==> config.mk <==
export PLATFORM = asap7
export DESIGN_NAME = opb_register_simulink2ppc
export DESIGN_NICKNAME = d
export VERILOG_FILES = /design/src/rtl/opb_register_simulink2ppc.sv
export SDC_FILE = /design/constraint.sdc
export NUM_CORES = 1
export LEC_CHECK = 0
export ABC_CLOCK_PERIOD_IN_PS = 640
export BUFFER_PORTS_ARGS = -buffer_cell BUFx2_ASAP7_75t_R
export CAP_MARGIN = 20
export CELL_PAD_IN_SITES_DETAIL_PLACEMENT = 1
export CELL_PAD_IN_SITES_GLOBAL_PLACEMENT = 1
export CORE_ASPECT_RATIO = 1.1
export CORE_MARGIN = 2.5
export CORE_UTILIZATION = 45
export CORNER = TC
export DETAILED_ROUTE_END_ITERATION = 10
export PLACE_DENSITY_LB_ADDON = 0.3
export SYNTH_ARGS = -nofsm -noshare
export SYNTH_HDL_FRONTEND = slang
export SYNTH_SLANG_ARGS = --single-unit
==> constraint.sdc <==
# times in ps, capacitances in fF
create_clock -name OPB_Clk -period 640 [get_ports OPB_Clk]
set_clock_uncertainty 20 [all_clocks]
set_input_delay 64 -clock OPB_Clk [delete_from_list [all_inputs] [get_ports OPB_Clk]]
set_output_delay 64 -clock OPB_Clk [all_outputs]
set_load 5 [all_outputs]
==> src/rtl/opb_register_simulink2ppc.sv <==
// ============================================================================
// opb_register_simulink2ppc
// OPB slave that returns a strobed fabric word to the PowerPC, with
// new-data / overrun status and a freeze control bit.
// Optional TSTAMP capture counter: define OPB_S2P_TIMESTAMP_EN.
// Revision: 1.0
// ============================================================================
`default_nettype none

module opb_register_simulink2ppc #(
    parameter int          C_OPB_AWIDTH = 32,
    parameter int          C_OPB_DWIDTH = 32,
    parameter logic [31:0] C_BASEADDR   = 32'h0000_0000,
    parameter logic [31:0] C_HIGHADDR   = 32'h0000_00FF,
    parameter string       C_FAMILY     = "virtex5"
) (
    input  logic                    OPB_Clk,
    input  logic                    OPB_Rst_n,
    input  logic [0:C_OPB_AWIDTH-1] OPB_ABus,
    input  logic [0:3]              OPB_BE,
    input  logic [0:C_OPB_DWIDTH-1] OPB_DBus,
    input  logic                    OPB_RNW,
    input  logic                    OPB_select,
    input  logic                    OPB_seqAddr,
    output logic [0:C_OPB_DWIDTH-1] Sl_DBus,
    output logic                    Sl_xferAck,
    output logic                    Sl_errAck,
    output logic                    Sl_retry,
    output logic                    Sl_toutSup,
    input  logic [31:0]             user_data_in,
    input  logic                    user_data_valid,
    output logic                    user_frozen
);

    localparam logic [1:0] c_reg_data   = 2'd0;
    localparam logic [1:0] c_reg_status = 2'd1;
    localparam logic [1:0] c_reg_ctrl   = 2'd2;
    localparam logic [1:0] c_reg_tstamp = 2'd3;

    typedef enum logic [1:0] {
        S_IDLE = 2'd0,
        S_ACK  = 2'd1,
        S_HOLD = 2'd2
    } state_t;

    state_t      r_state;
    logic        r_ack;
    logic [31:0] r_dout;
    logic        r_rnw;
    logic [1:0]  r_reg;
    logic        r_wfrz;
    logic        r_be3;

    logic [31:0] r_data;
    logic        r_new;
    logic [15:0] r_ovr;
    logic        r_freeze;

    logic [31:0] w_off;
    logic        w_hit;
    logic [1:0]  w_reg;
    logic [31:0] w_tstamp;
    logic [31:0] w_rmux;
    logic        w_in_ack;
    logic        w_rd_data;
    logic        w_wr_status;
    logic        w_wr_ctrl;
    logic        w_capture;
    logic        w_count;

    // Offset compare keeps the window test correct for any base without a
    // constant-true lower-bound comparison when the base is zero.
    assign w_off = OPB_ABus - C_BASEADDR;
    assign w_hit = OPB_select && (w_off <= (C_HIGHADDR - C_BASEADDR));
    assign w_reg = OPB_ABus[28:29];

`ifdef OPB_S2P_TIMESTAMP_EN
    logic [31:0] r_cycles;
    logic [31:0] r_tstamp;

    always_ff @(posedge OPB_Clk or negedge OPB_Rst_n) begin
        if (!OPB_Rst_n) begin
            r_cycles <= 32'd0;
            r_tstamp <= 32'd0;
        end else begin
            r_cycles <= r_cycles + 32'd1;
            if (w_capture) begin
                r_tstamp <= r_cycles;
            end
        end
    end

    assign w_tstamp = r_tstamp;
`else
    assign w_tstamp = 32'd0;
`endif

    always_comb begin
        w_rmux = 32'd0;
        case (w_reg)
            c_reg_data:   w_rmux = r_data;
            c_reg_status: w_rmux = {r_ovr, 15'd0, r_new};
            c_reg_ctrl:   w_rmux = {31'd0, r_freeze};
            c_reg_tstamp: w_rmux = w_tstamp;
            default:      w_rmux = 32'd0;
        endcase
    end

    always_ff @(posedge OPB_Clk or negedge OPB_Rst_n) begin
        if (!OPB_Rst_n) begin
            r_state <= S_IDLE;
            r_ack   <= 1'b0;
            r_dout  <= 32'd0;
            r_rnw   <= 1'b0;
            r_reg   <= 2'd0;
            r_wfrz  <= 1'b0;
            r_be3   <= 1'b0;
        end else begin
            case (r_state)
                S_IDLE: begin
                    if (w_hit) begin
                        r_state <= S_ACK;
                        r_ack   <= 1'b1;
                        r_dout  <= OPB_RNW ? w_rmux : 32'd0;
                        r_rnw   <= OPB_RNW;
                        r_reg   <= w_reg;
                        r_wfrz  <= OPB_DBus[C_OPB_DWIDTH-1];
                        r_be3   <= OPB_BE[3];
                    end
                end
                S_ACK: begin
                    r_state <= S_HOLD;
                    r_ack   <= 1'b0;
                    r_dout  <= 32'd0;
                end
                S_HOLD: begin
                    if (!OPB_select) begin
                        r_state <= S_IDLE;
                    end
                end
                default: begin
                    r_state <= S_IDLE;
                    r_ack   <= 1'b0;
                    r_dout  <= 32'd0;
                end
            endcase
        end
    end

    // Bus side effects commit on the ACK cycle using the IDLE-sampled request.
    assign w_in_ack    = (r_state == S_ACK);
    assign w_rd_data   = w_in_ack &&  r_rnw && (r_reg == c_reg_data);
    assign w_wr_status = w_in_ack && !r_rnw && (r_reg == c_reg_status);
    assign w_wr_ctrl   = w_in_ack && !r_rnw && (r_reg == c_reg_ctrl) && r_be3;

    assign w_capture = user_data_valid && !r_freeze;
    assign w_count   = user_data_valid && (r_freeze || r_new);

    always_ff @(posedge OPB_Clk or negedge OPB_Rst_n) begin
        if (!OPB_Rst_n) begin
            r_data   <= 32'd0;
            r_new    <= 1'b0;
            r_ovr    <= 16'd0;
            r_freeze <= 1'b0;
        end else begin
            if (w_capture) begin
                r_data <= user_data_in;
            end
            // A strobe landing on the DATA-read ack keeps the flag set.
            if (w_capture) begin
                r_new <= 1'b1;
            end else if (w_rd_data) begin
                r_new <= 1'b0;
            end
            if (w_wr_status) begin
                r_ovr <= {15'd0, w_count};
            end else if (w_count && (r_ovr != 16'hFFFF)) begin
                r_ovr <= r_ovr + 16'd1;
            end
            if (w_wr_ctrl) begin
                r_freeze <= r_wfrz;
            end
        end
    end

    assign Sl_DBus     = r_dout;
    assign Sl_xferAck  = r_ack;
    assign Sl_errAck   = 1'b0;
    assign Sl_retry    = 1'b0;
    assign Sl_toutSup  = 1'b0;
    assign user_frozen = r_freeze;

    logic w_unused;
    assign w_unused = &{1'b0, OPB_seqAddr, OPB_BE[0:2],
                        OPB_DBus[0:C_OPB_DWIDTH-2], (C_FAMILY == "")};

endmodule

`default_nettype wire

==> flow_metrics.tcl, run 1 <==
set metrics [dict create \
    run_status "finished, final reports clean" \
    synth_adder_area_share 0 \
    cts_made_buffers 9 \
    post_synth_xor_area_fraction 0.0101 \
    cts_resized 0 \
    overflow 0 \
    cp-end-kind "register" \
    portBuffers 98 \
    min_path_type "in -> async" \
    die_height_um 17.5 \
    synth-simple-area-share 0.197 \
    maxCapViolCount 0 \
    pin_count 143 \
    synth_top_area_cell "DFFASRHQNx1" \
    synth_cell_types 29 \
    cts_tree "built" \
    viasPerCell 6.39 \
    antenna_cells 0 \
    synth.most_common_cell "DFFASRHQNx1" \
    core_um2 136 \
    critical_path_class "reg -> reg" \
    synth-seq-cells 90 \
    p_per_area_nw_per_um2 3730 \
    cts-htree-levels 3 \
    critPathMaxFanout 7 \
    drt_wl_total_mm 1.49 \
    slew_headroom 0.427 \
    drive_gt1_frac 0.315 \
    worstPathArrival_ps 381 \
    hold_viol_final 0 \
    async_reset_ff_frac 1.00 \
    dp_hpwl_mm 1.11 \
    synth_compound_area_frac 0.186 \
    leakage_nw 55.8 \
    grt_pass1_vias 4364 \
    crit_slowest_cell "DFFASRHQNx1" \
    finalSetupViolCount 0 \
    rsz0062_at_grt "false" \
    cts-root-buf "BUFx4" \
    synth.avg_cell_area_um2 0.152 \
    synthTopCellsByCount "90 x DFFASRHQNx1, 59 x AO21x1, 47 x INVx1" \
    rows 45 \
    clock_sinks 90 \
    clkLatencyLatePin_ps 64 \
    yosys_warnings 1 \
    first_iter_violations 110 \
    synth_area_leaders "DFFASRHQNx1 54%, AO21x1 8.1%, NOR2x1 4.8%" \
    drc 0 \
    track_usage 0.0630 \
    dieArea_um2 285 \
    routabilityCongestion 0.545 \
    syn_inst 418 \
    vias 4626 \
    synth_comb_area_leader "simple AND/OR/NAND/NOR gates" \
    netlist.area_leader.share 0.538 \
    seq_area_um2 34.1 \
    path_cells "OR5x1, OR3x1, OR4x1, XOR2x2, AND2x2" \
    die_w_um 16.3 \
    fin_area_um2 79.5 \
    worst_pin_slew_ps 183 \
    grt_first_pass_wirelength_mm 2.31 \
    nets 735 \
    setup-tns-final_ps 0 \
    drt_first_pass_iters 4 \
    drv_slew 0 \
    cp_top_family "simple AND/OR/NAND/NOR gates" \
    critPathMaxStageDelay_ps 89 \
    area_delta_synth_final_pct 25.4 \
    crit_required_ps 667 \
    ys.flop_type "DFFASRHQNx1" \
    cts.clk_slew.worst_paths_ps 27 \
    fmax_ghz 2.83 \
    peakVddDrop_mv 2.34 \
    crit_buf_inv 0 \
    multi_input_area_um2 25.0 \
    yosysSeqAreaShare 0.538 \
    period_minus_slack_ps 354 \
    fin_crit_sh 0.552 \
    cts_buffer_depth 2 \
    floorplan.initialDensity 0.465 \
    grt_max_degree 56 \
    cp-start-kind "register" \
    ant_nets 0 \
    placed_area_um2 75.3 \
    syn-cell-area_um2 63.4 \
    fillers 1020 \
    wl_per_cell_um 2.06 \
]
cell usage in the layout, fill, tap and decap left out, types with 2 or more instances in the layout:
cell type	n
BUFx2	135
DFFASRHQNx1	90
TIEHIx1	90
AO21x1	59
INVx1	47
NOR2x1	35
OR3x1	27
AND2x2	27
OAI21x1	22
OAI22x1	16
OR4x1	15
NAND2x1	10
AND3x1	9
BUFx4	9
OA211x2	6
OR2x2	4
NOR3x1	4
BUFx3	4
OA21x2	3
OR5x1	3
TIELOx1	3
INVx3	3
AND4x1	2
XOR2x2	2
XNOR2x2	2
routing by layer:
layer,GRT usage,vias up,wire (µm)
M5,0.0298,0,110
M6,0,0,0
M4,0.0194,87,110
M2,0.138,2589,566
M7,0,-,0
M1,-,1726,-
M3,0.121,224,707
where the power goes:
part | internal, mW | switching, mW | total (mW)
combinational | 0.0269 | 0.0255 | 0.0524
sequential | 0.135 | 0.0155 | 0.151
clock | 0.0376 | 0.0558 | 0.0934
stage by stage:
step	utilization	total power [mW]	worst slack [ps]	hold WS [ps]	instances
4_1_cts	0.582	0.298	287	0.477	723
6_report	0.583	0.296	286	1.38	724
5_1_grt	0.583	0.307	281	0.652	724
3_5_place_dp	0.552	0.203	294	36.7	672
2_1_floorplan	-	0.190	321	22.8	509
3_3_place_gp	0.552	0.202	297	36.2	672
final cells by class:
cell class                 instances  share of cell area
sequential                        90               0.429
multi-input combinational        250               0.314
timing repair buffer             137               0.126
tie                               93              0.0512
tap                               90              0.0330
inverter                          48              0.0266
clock buffer                      12              0.0160
clock inverter                     4             0.00385
final timing paths:
| path | cells past startpoint | slack [ps] | from | to |
|---|---|---|---|---|
| hold / removal | 2 | 1 | OPB_Rst_n | Sl_DBus[19] |
| max in group asynchronous | 3 | 467 | OPB_Rst_n | Sl_DBus[3] |
| hold reg to reg | 1 | 35 | Sl_DBus[25] | Sl_DBus[25] |
| min in group OPB_Clk | 3 | 5 | user_data_valid | r_new |
| setup reg to reg | 5 | 286 | r_ovr[0] | r_ovr[13] |
| setup / recovery | 5 | 286 | r_ovr[0] | r_ovr[13] |
cells by family after synthesis:
| family | after synthesis |
|---|---|
| buffers and inverters | 76 |
| xor gates and xnor gates | 4 |
| DFF | 90 |
| and+or+nand+nor | 136 |
| AOI/OAI and AO/OA | 110 |
| other | 2 |
worst register-to-register path: cells and delay by family (launching register included):
| family | cells | stage delay [ps] |
|---|---|---|
| flip-flops | 1 | 89 |
| AND/OR/NAND/NOR | 4 | 190 |
| XOR/XNOR | 1 | 38 |
what timing repair did:
action,4_1_cts,5_1_grt
setup buffers,0,0
hold buffers,35,1
endpoints found under the hold margin,69,1
Note: power is estimated with default switching activity, not from simulation.
==> run 2: changes to the inputs <==
- ABC_CLOCK_PERIOD_IN_PS: 640 -> 290
- CORE_UTILIZATION: 45 -> 38
- clock period: 640 -> 290 ps (I/O delays scaled with it)
==> flow_metrics.tcl, run 2 (synthesis results as in run 1) <==
set metrics [dict create \
    clkLatencyLatePin_ps 66 \
    p_per_area_nw_per_um2 7960 \
    cp-start-kind "register" \
    fin_hold_ws_ps -16.4 \
    cts_tree "built" \
    p_comb_frac 0.263 \
    run_status "complete, but fails checks" \
    rows 49 \
    wl_per_cell_um 1.98 \
    maxCapViolCount 0 \
    hold_viol_final 9 \
    path_cells "OR5x1, OR3x1, OR4x1, XOR2x2, AND2x2" \
    seq_area_um2 34.1 \
    min_path_type "in -> async" \
    drc 0 \
    first_iter_violations 122 \
    cts_made_buffers 9 \
    pin_count 143 \
    finalNonFillerCells 847 \
    die_height_um 18.5 \
    timing.rr.end "r_ovr[13]" \
    finalSetupViolCount 11 \
    cts-root-buf "BUFx4" \
    core_um2 162 \
    critPathMaxFanout 5 \
    clockPowerShare 0.293 \
    reg2reg_from "r_ovr[3]" \
    cts_buffer_depth 2 \
    vias 5137 \
    fin_crit_sh 1.07 \
    ant_nets 0 \
    setup-tns-final_ps -114 \
    antenna_cells 0 \
    r2r_cells 5 \
    routabilityCongestion 0.544 \
    viasPerCell 6.06 \
    multi_input_area_um2 25.2 \
    power.share.sequential 0.445 \
    portBuffers 98 \
    nets 850 \
    cts.clk_slew.worst_paths_ps 26 \
    grt_first_pass_wirelength_mm 2.63 \
    cts-htree-levels 3 \
    overflow 0 \
    clock_sinks 90 \
    placed_area_um2 78.2 \
    crit_slowest_cell "DFFASRHQNx1" \
    dieArea_um2 321 \
    drt_first_pass_iters 3 \
    slew_headroom 0.206 \
    drive_gt1_frac 0.427 \
    place_ws_ps -13.6 \
    violations "negative hold slack, negative setup slack" \
    grt_pass1_vias 5156 \
    worstPathArrival_ps 338 \
    worst_pin_slew_ps 254 \
    crit_required_ps 319 \
    drv_slew 0 \
    area_delta_synth_final_pct 40.6 \
    period_minus_slack_ps 309 \
    crit_path_start "r_ovr[3]" \
    track_usage 0.0629 \
    worst_slack_ps -19.0 \
    rrSetupSlack_ps -19 \
    rsz0062_at_grt "true" \
    peakVddDrop_mv 2.92 \
    internal_power_mw 0.480 \
    fmax_ghz 3.24 \
    grt_max_degree 91 \
    critical_path_class "reg -> reg" \
    leakage_nw 68.7 \
    die_w_um 17.3 \
    fillers 1183 \
    dp_hpwl_mm 1.19 \
    swShare 0.324 \
    floorplan.initialDensity 0.391 \
    switching_power_mw 0.230 \
    critPathMaxStageDelay_ps 65 \
    crit_buf_inv 0 \
    drt_wl_total_mm 1.68 \
    layout_commonest_cell "BUFx2" \
    fin_area_um2 89.2 \
    final_cell_mix "216 x BUFx2, 90 x DFFASRHQNx1, 90 x TIEHIx1" \
    dpl.cell_count 707 \
    cp_top_family "simple AND/OR/NAND/NOR gates" \
    cp-end-kind "register" \
]
## run 2: what timing repair did
action	4_1_cts	5_1_grt
hold buffers	115	2
resized for setup	2	6
hold endpoints to repair	130	1
endpoints found under the setup margin	14	31
pin swaps	2	4
setup buffers	1	4
gates cloned	0	2
## run 2: final cells by class
class / count / area share
Clock buffer: 12 / 0.0142
Clock inverter: 4 / 0.00343
Inverter: 48 / 0.0237
Multi-Input combinational cell: 250 / 0.282
Sequential cell: 90 / 0.382
Tap cell: 98 / 0.0320
Tie cell: 93 / 0.0456
Timing Repair Buffer: 252 / 0.216
## run 2: tightest hold or removal path, stage by stage
cell	delay (ps)
BUFx2	13
BUFx3	14
BUFx2	17
BUFx6f	31
## run 2: power by group through the flow
stage	Clock [mW]	Sequential [mW]	Combinational, mW
floorplan	0	0.330	0.0899
global placement	0	0.323	0.144
detailed placement	0	0.325	0.147
CTS	0.211	0.316	0.183
global route	0.224	0.317	0.195
finish	0.208	0.316	0.186
## run 2: metrics by stage
| stage | power [mW] | util |
|---|---|---|
| after floorplan | 0.420 | - |
| after global placement | 0.468 | 0.482 |
| after detailed placement | 0.472 | 0.482 |
| after CTS | 0.710 | 0.545 |
| after global routing | 0.736 | 0.550 |
| final | 0.710 | 0.550 |
## run 2: how the worst max path moves through the flow
stage / to / cells after the start
after detailed placement: r_ovr[8] / 6
after global placement: r_ovr[13] / 5
final: r_ovr[13] / 5
after global routing: r_ovr[13] / 5
after floorplan: r_ovr[13] / 6
after CTS: r_ovr[13] / 5
## run 2: routing by layer
metal | GRT usage | vias to the layer above | wire length, µm
M7 | 0 | - | 0
M1 | - | 1955 | -
M6 | 0 | 0 | 0
M2 | 0.123 | 2827 | 596
M4 | 0.0173 | 88 | 120
M5 | 0.0317 | 0 | 121
M3 | 0.133 | 267 | 841
==> run 3: changes to the inputs <==
- ABC_CLOCK_PERIOD_IN_PS: 290 -> 310
- CORE_UTILIZATION: 38 -> 42
- CTS_BUF_LIST: unset -> BUFx4_ASAP7_75t_R BUFx8_ASAP7_75t_R BUFx16f_ASAP7_75t_R
- clock period: 290 -> 310 ps (I/O delays scaled with it)
==> flow_metrics.tcl, run 3 (synthesis results as in run 1) <==
set metrics [dict create \
    fmax_ghz 3.22 \
    min_path_type "in -> reg" \
    dp_hpwl_mm 1.18 \
    fin_util 0.606 \
    violations "negative setup slack" \
    cp_top_family "simple AND/OR/NAND/NOR gates" \
    run_status "complete, but fails checks" \
    total_power_mw 0.660 \
    track_usage 0.0680 \
    routabilityCongestion 0.564 \
    cts-htree-levels 3 \
    placed_area_um2 77.4 \
    pin_count 143 \
    die_height_um 17.9 \
    cts-root-buf "BUFx4" \
    critPathMaxFanout 5 \
    clkLatencyLatePin_ps 65 \
    finalSetupViolCount 1 \
    crit_buf_inv 0 \
    first_iter_violations 97 \
    p_per_area_nw_per_um2 7520 \
    critical_path_class "reg -> reg" \
    reg2reg_from "r_ovr[3]" \
    worst_slack_ps -0.890 \
    wl_per_cell_um 2.04 \
    rrSetupSlack_ps -0.9 \
    cts.clk_slew.worst_paths_ps 27 \
    setup-tns-final_ps -0.890 \
    worstPathArrival_ps 338 \
    path_cells "OR5x1, OR3x1, OR4x1, XOR2x2, AND2x2" \
    antenna_cells 0 \
    grt_pass1_vias 5132 \
    grt_max_degree 60 \
    crit_required_ps 337 \
    period_minus_slack_ps 311 \
    nets 839 \
    slew_headroom 0.541 \
    drive_gt1_frac 0.415 \
    die_w_um 16.7 \
    rsz0062_at_grt "true" \
    cts_buffer_depth 2 \
    peakVddDrop_mv 2.39 \
    cts_tree "built" \
    maxCapViolCount 0 \
    drt_wl_total_mm 1.69 \
    cp-end-kind "register" \
    hp-start "user_data_valid" \
    worst_pin_slew_ps 147 \
    clock_sinks 90 \
    core_um2 145 \
    cp-start-kind "register" \
    area_delta_synth_final_pct 38.4 \
    whs_endpoint "r_new" \
    final_cell_mix "215 x BUFx2, 90 x DFFASRHQNx1, 90 x TIEHIx1" \
    hold_viol_final 0 \
    floorplan.initialDensity 0.438 \
    critPathMaxStageDelay_ps 64 \
    drv_slew 0 \
    viasPerCell 6.17 \
    overflow 0 \
    hold_depth 5 \
    portBuffers 98 \
    timing.rr.end "r_ovr[13]" \
    grt_first_pass_wirelength_mm 2.63 \
    fin_area_um2 87.8 \
    drt_first_pass_iters 4 \
    r2r_cells 5 \
    ant_nets 0 \
    vias 5118 \
    rows 46 \
    crit_slowest_cell "DFFASRHQNx1" \
    fin_crit_sh 1.00 \
    layout_commonest_cell "BUFx2" \
    leakage_nw 66.0 \
    drc 0 \
    dieArea_um2 299 \
    cts_made_buffers 9 \
]
## run 3: worst max path at each step
stage,startpoint,to,cells after the start
final,r_ovr[3],r_ovr[13],5
after global routing,r_ovr[4],r_ovr[13],5
after CTS,r_ovr[0],r_ovr[13],5
after detailed placement,r_ovr[4],r_ovr[7],6
after global placement,r_ovr[4],r_ovr[7],6
after floorplan,r_ovr[1],r_ovr[13],6
## run 3: worst register-to-register path, delay by kind of cell, from the launching register on
kind             cells  stage delay (ps)
XOR/XNOR             1               38
flip-flops           1               64
AND/OR/NAND/NOR      4              171
## run 3: area by class of cell
type	count	area (µm²)
Sequential cell	90	34.1
Clock buffer	12	1.30
Timing Repair Buffer	241	18.2
Tie cell	93	4.07
Tap cell	92	2.68
Multi-Input combinational cell	250	25.0
Inverter	48	2.11
Clock inverter	4	0.321
Fill cell	1119	57.1
## run 3: report_power, final
| part | switching, mW | internal, mW | total, mW | leakage (nW) |
|---|---|---|---|---|
| sequential | 0.0165 | 0.279 | 0.295 | 15.2 |
| clock | 0.116 | 0.0802 | 0.196 | 1.91 |
| combinational | 0.0797 | 0.0895 | 0.169 | 48.9 |
## run 3: repair_timing
action                                 CTS  global route
pin swaps                                2             3
endpoints found under the hold margin   71             1
setup buffers                            1             0
setup endpoints to repair                3             6
resized for setup                        1             1
hold buffers                           117             1
## run 3: metal layers
layer | vias up | global-route usage | routed length [µm]
M1 | 1934 | - | -
M2 | 2815 | 0.135 | 592
M3 | 264 | 0.145 | 867
M4 | 103 | 0.0164 | 112
M5 | 2 | 0.0340 | 118
M6 | 0 | 0 | 0
M7 | - | 0 | 0
## run 3: metrics by stage
step                setup slack, ps  cells  hold WS [ps]
global route                  -6.89    830          1.58
CTS                          -0.698    829          2.85
floorplan                     -9.29    509         -10.2
global placement               8.83    695          26.5
detailed placement             1.57    695          26.9
finish                       -0.890    830          4.25
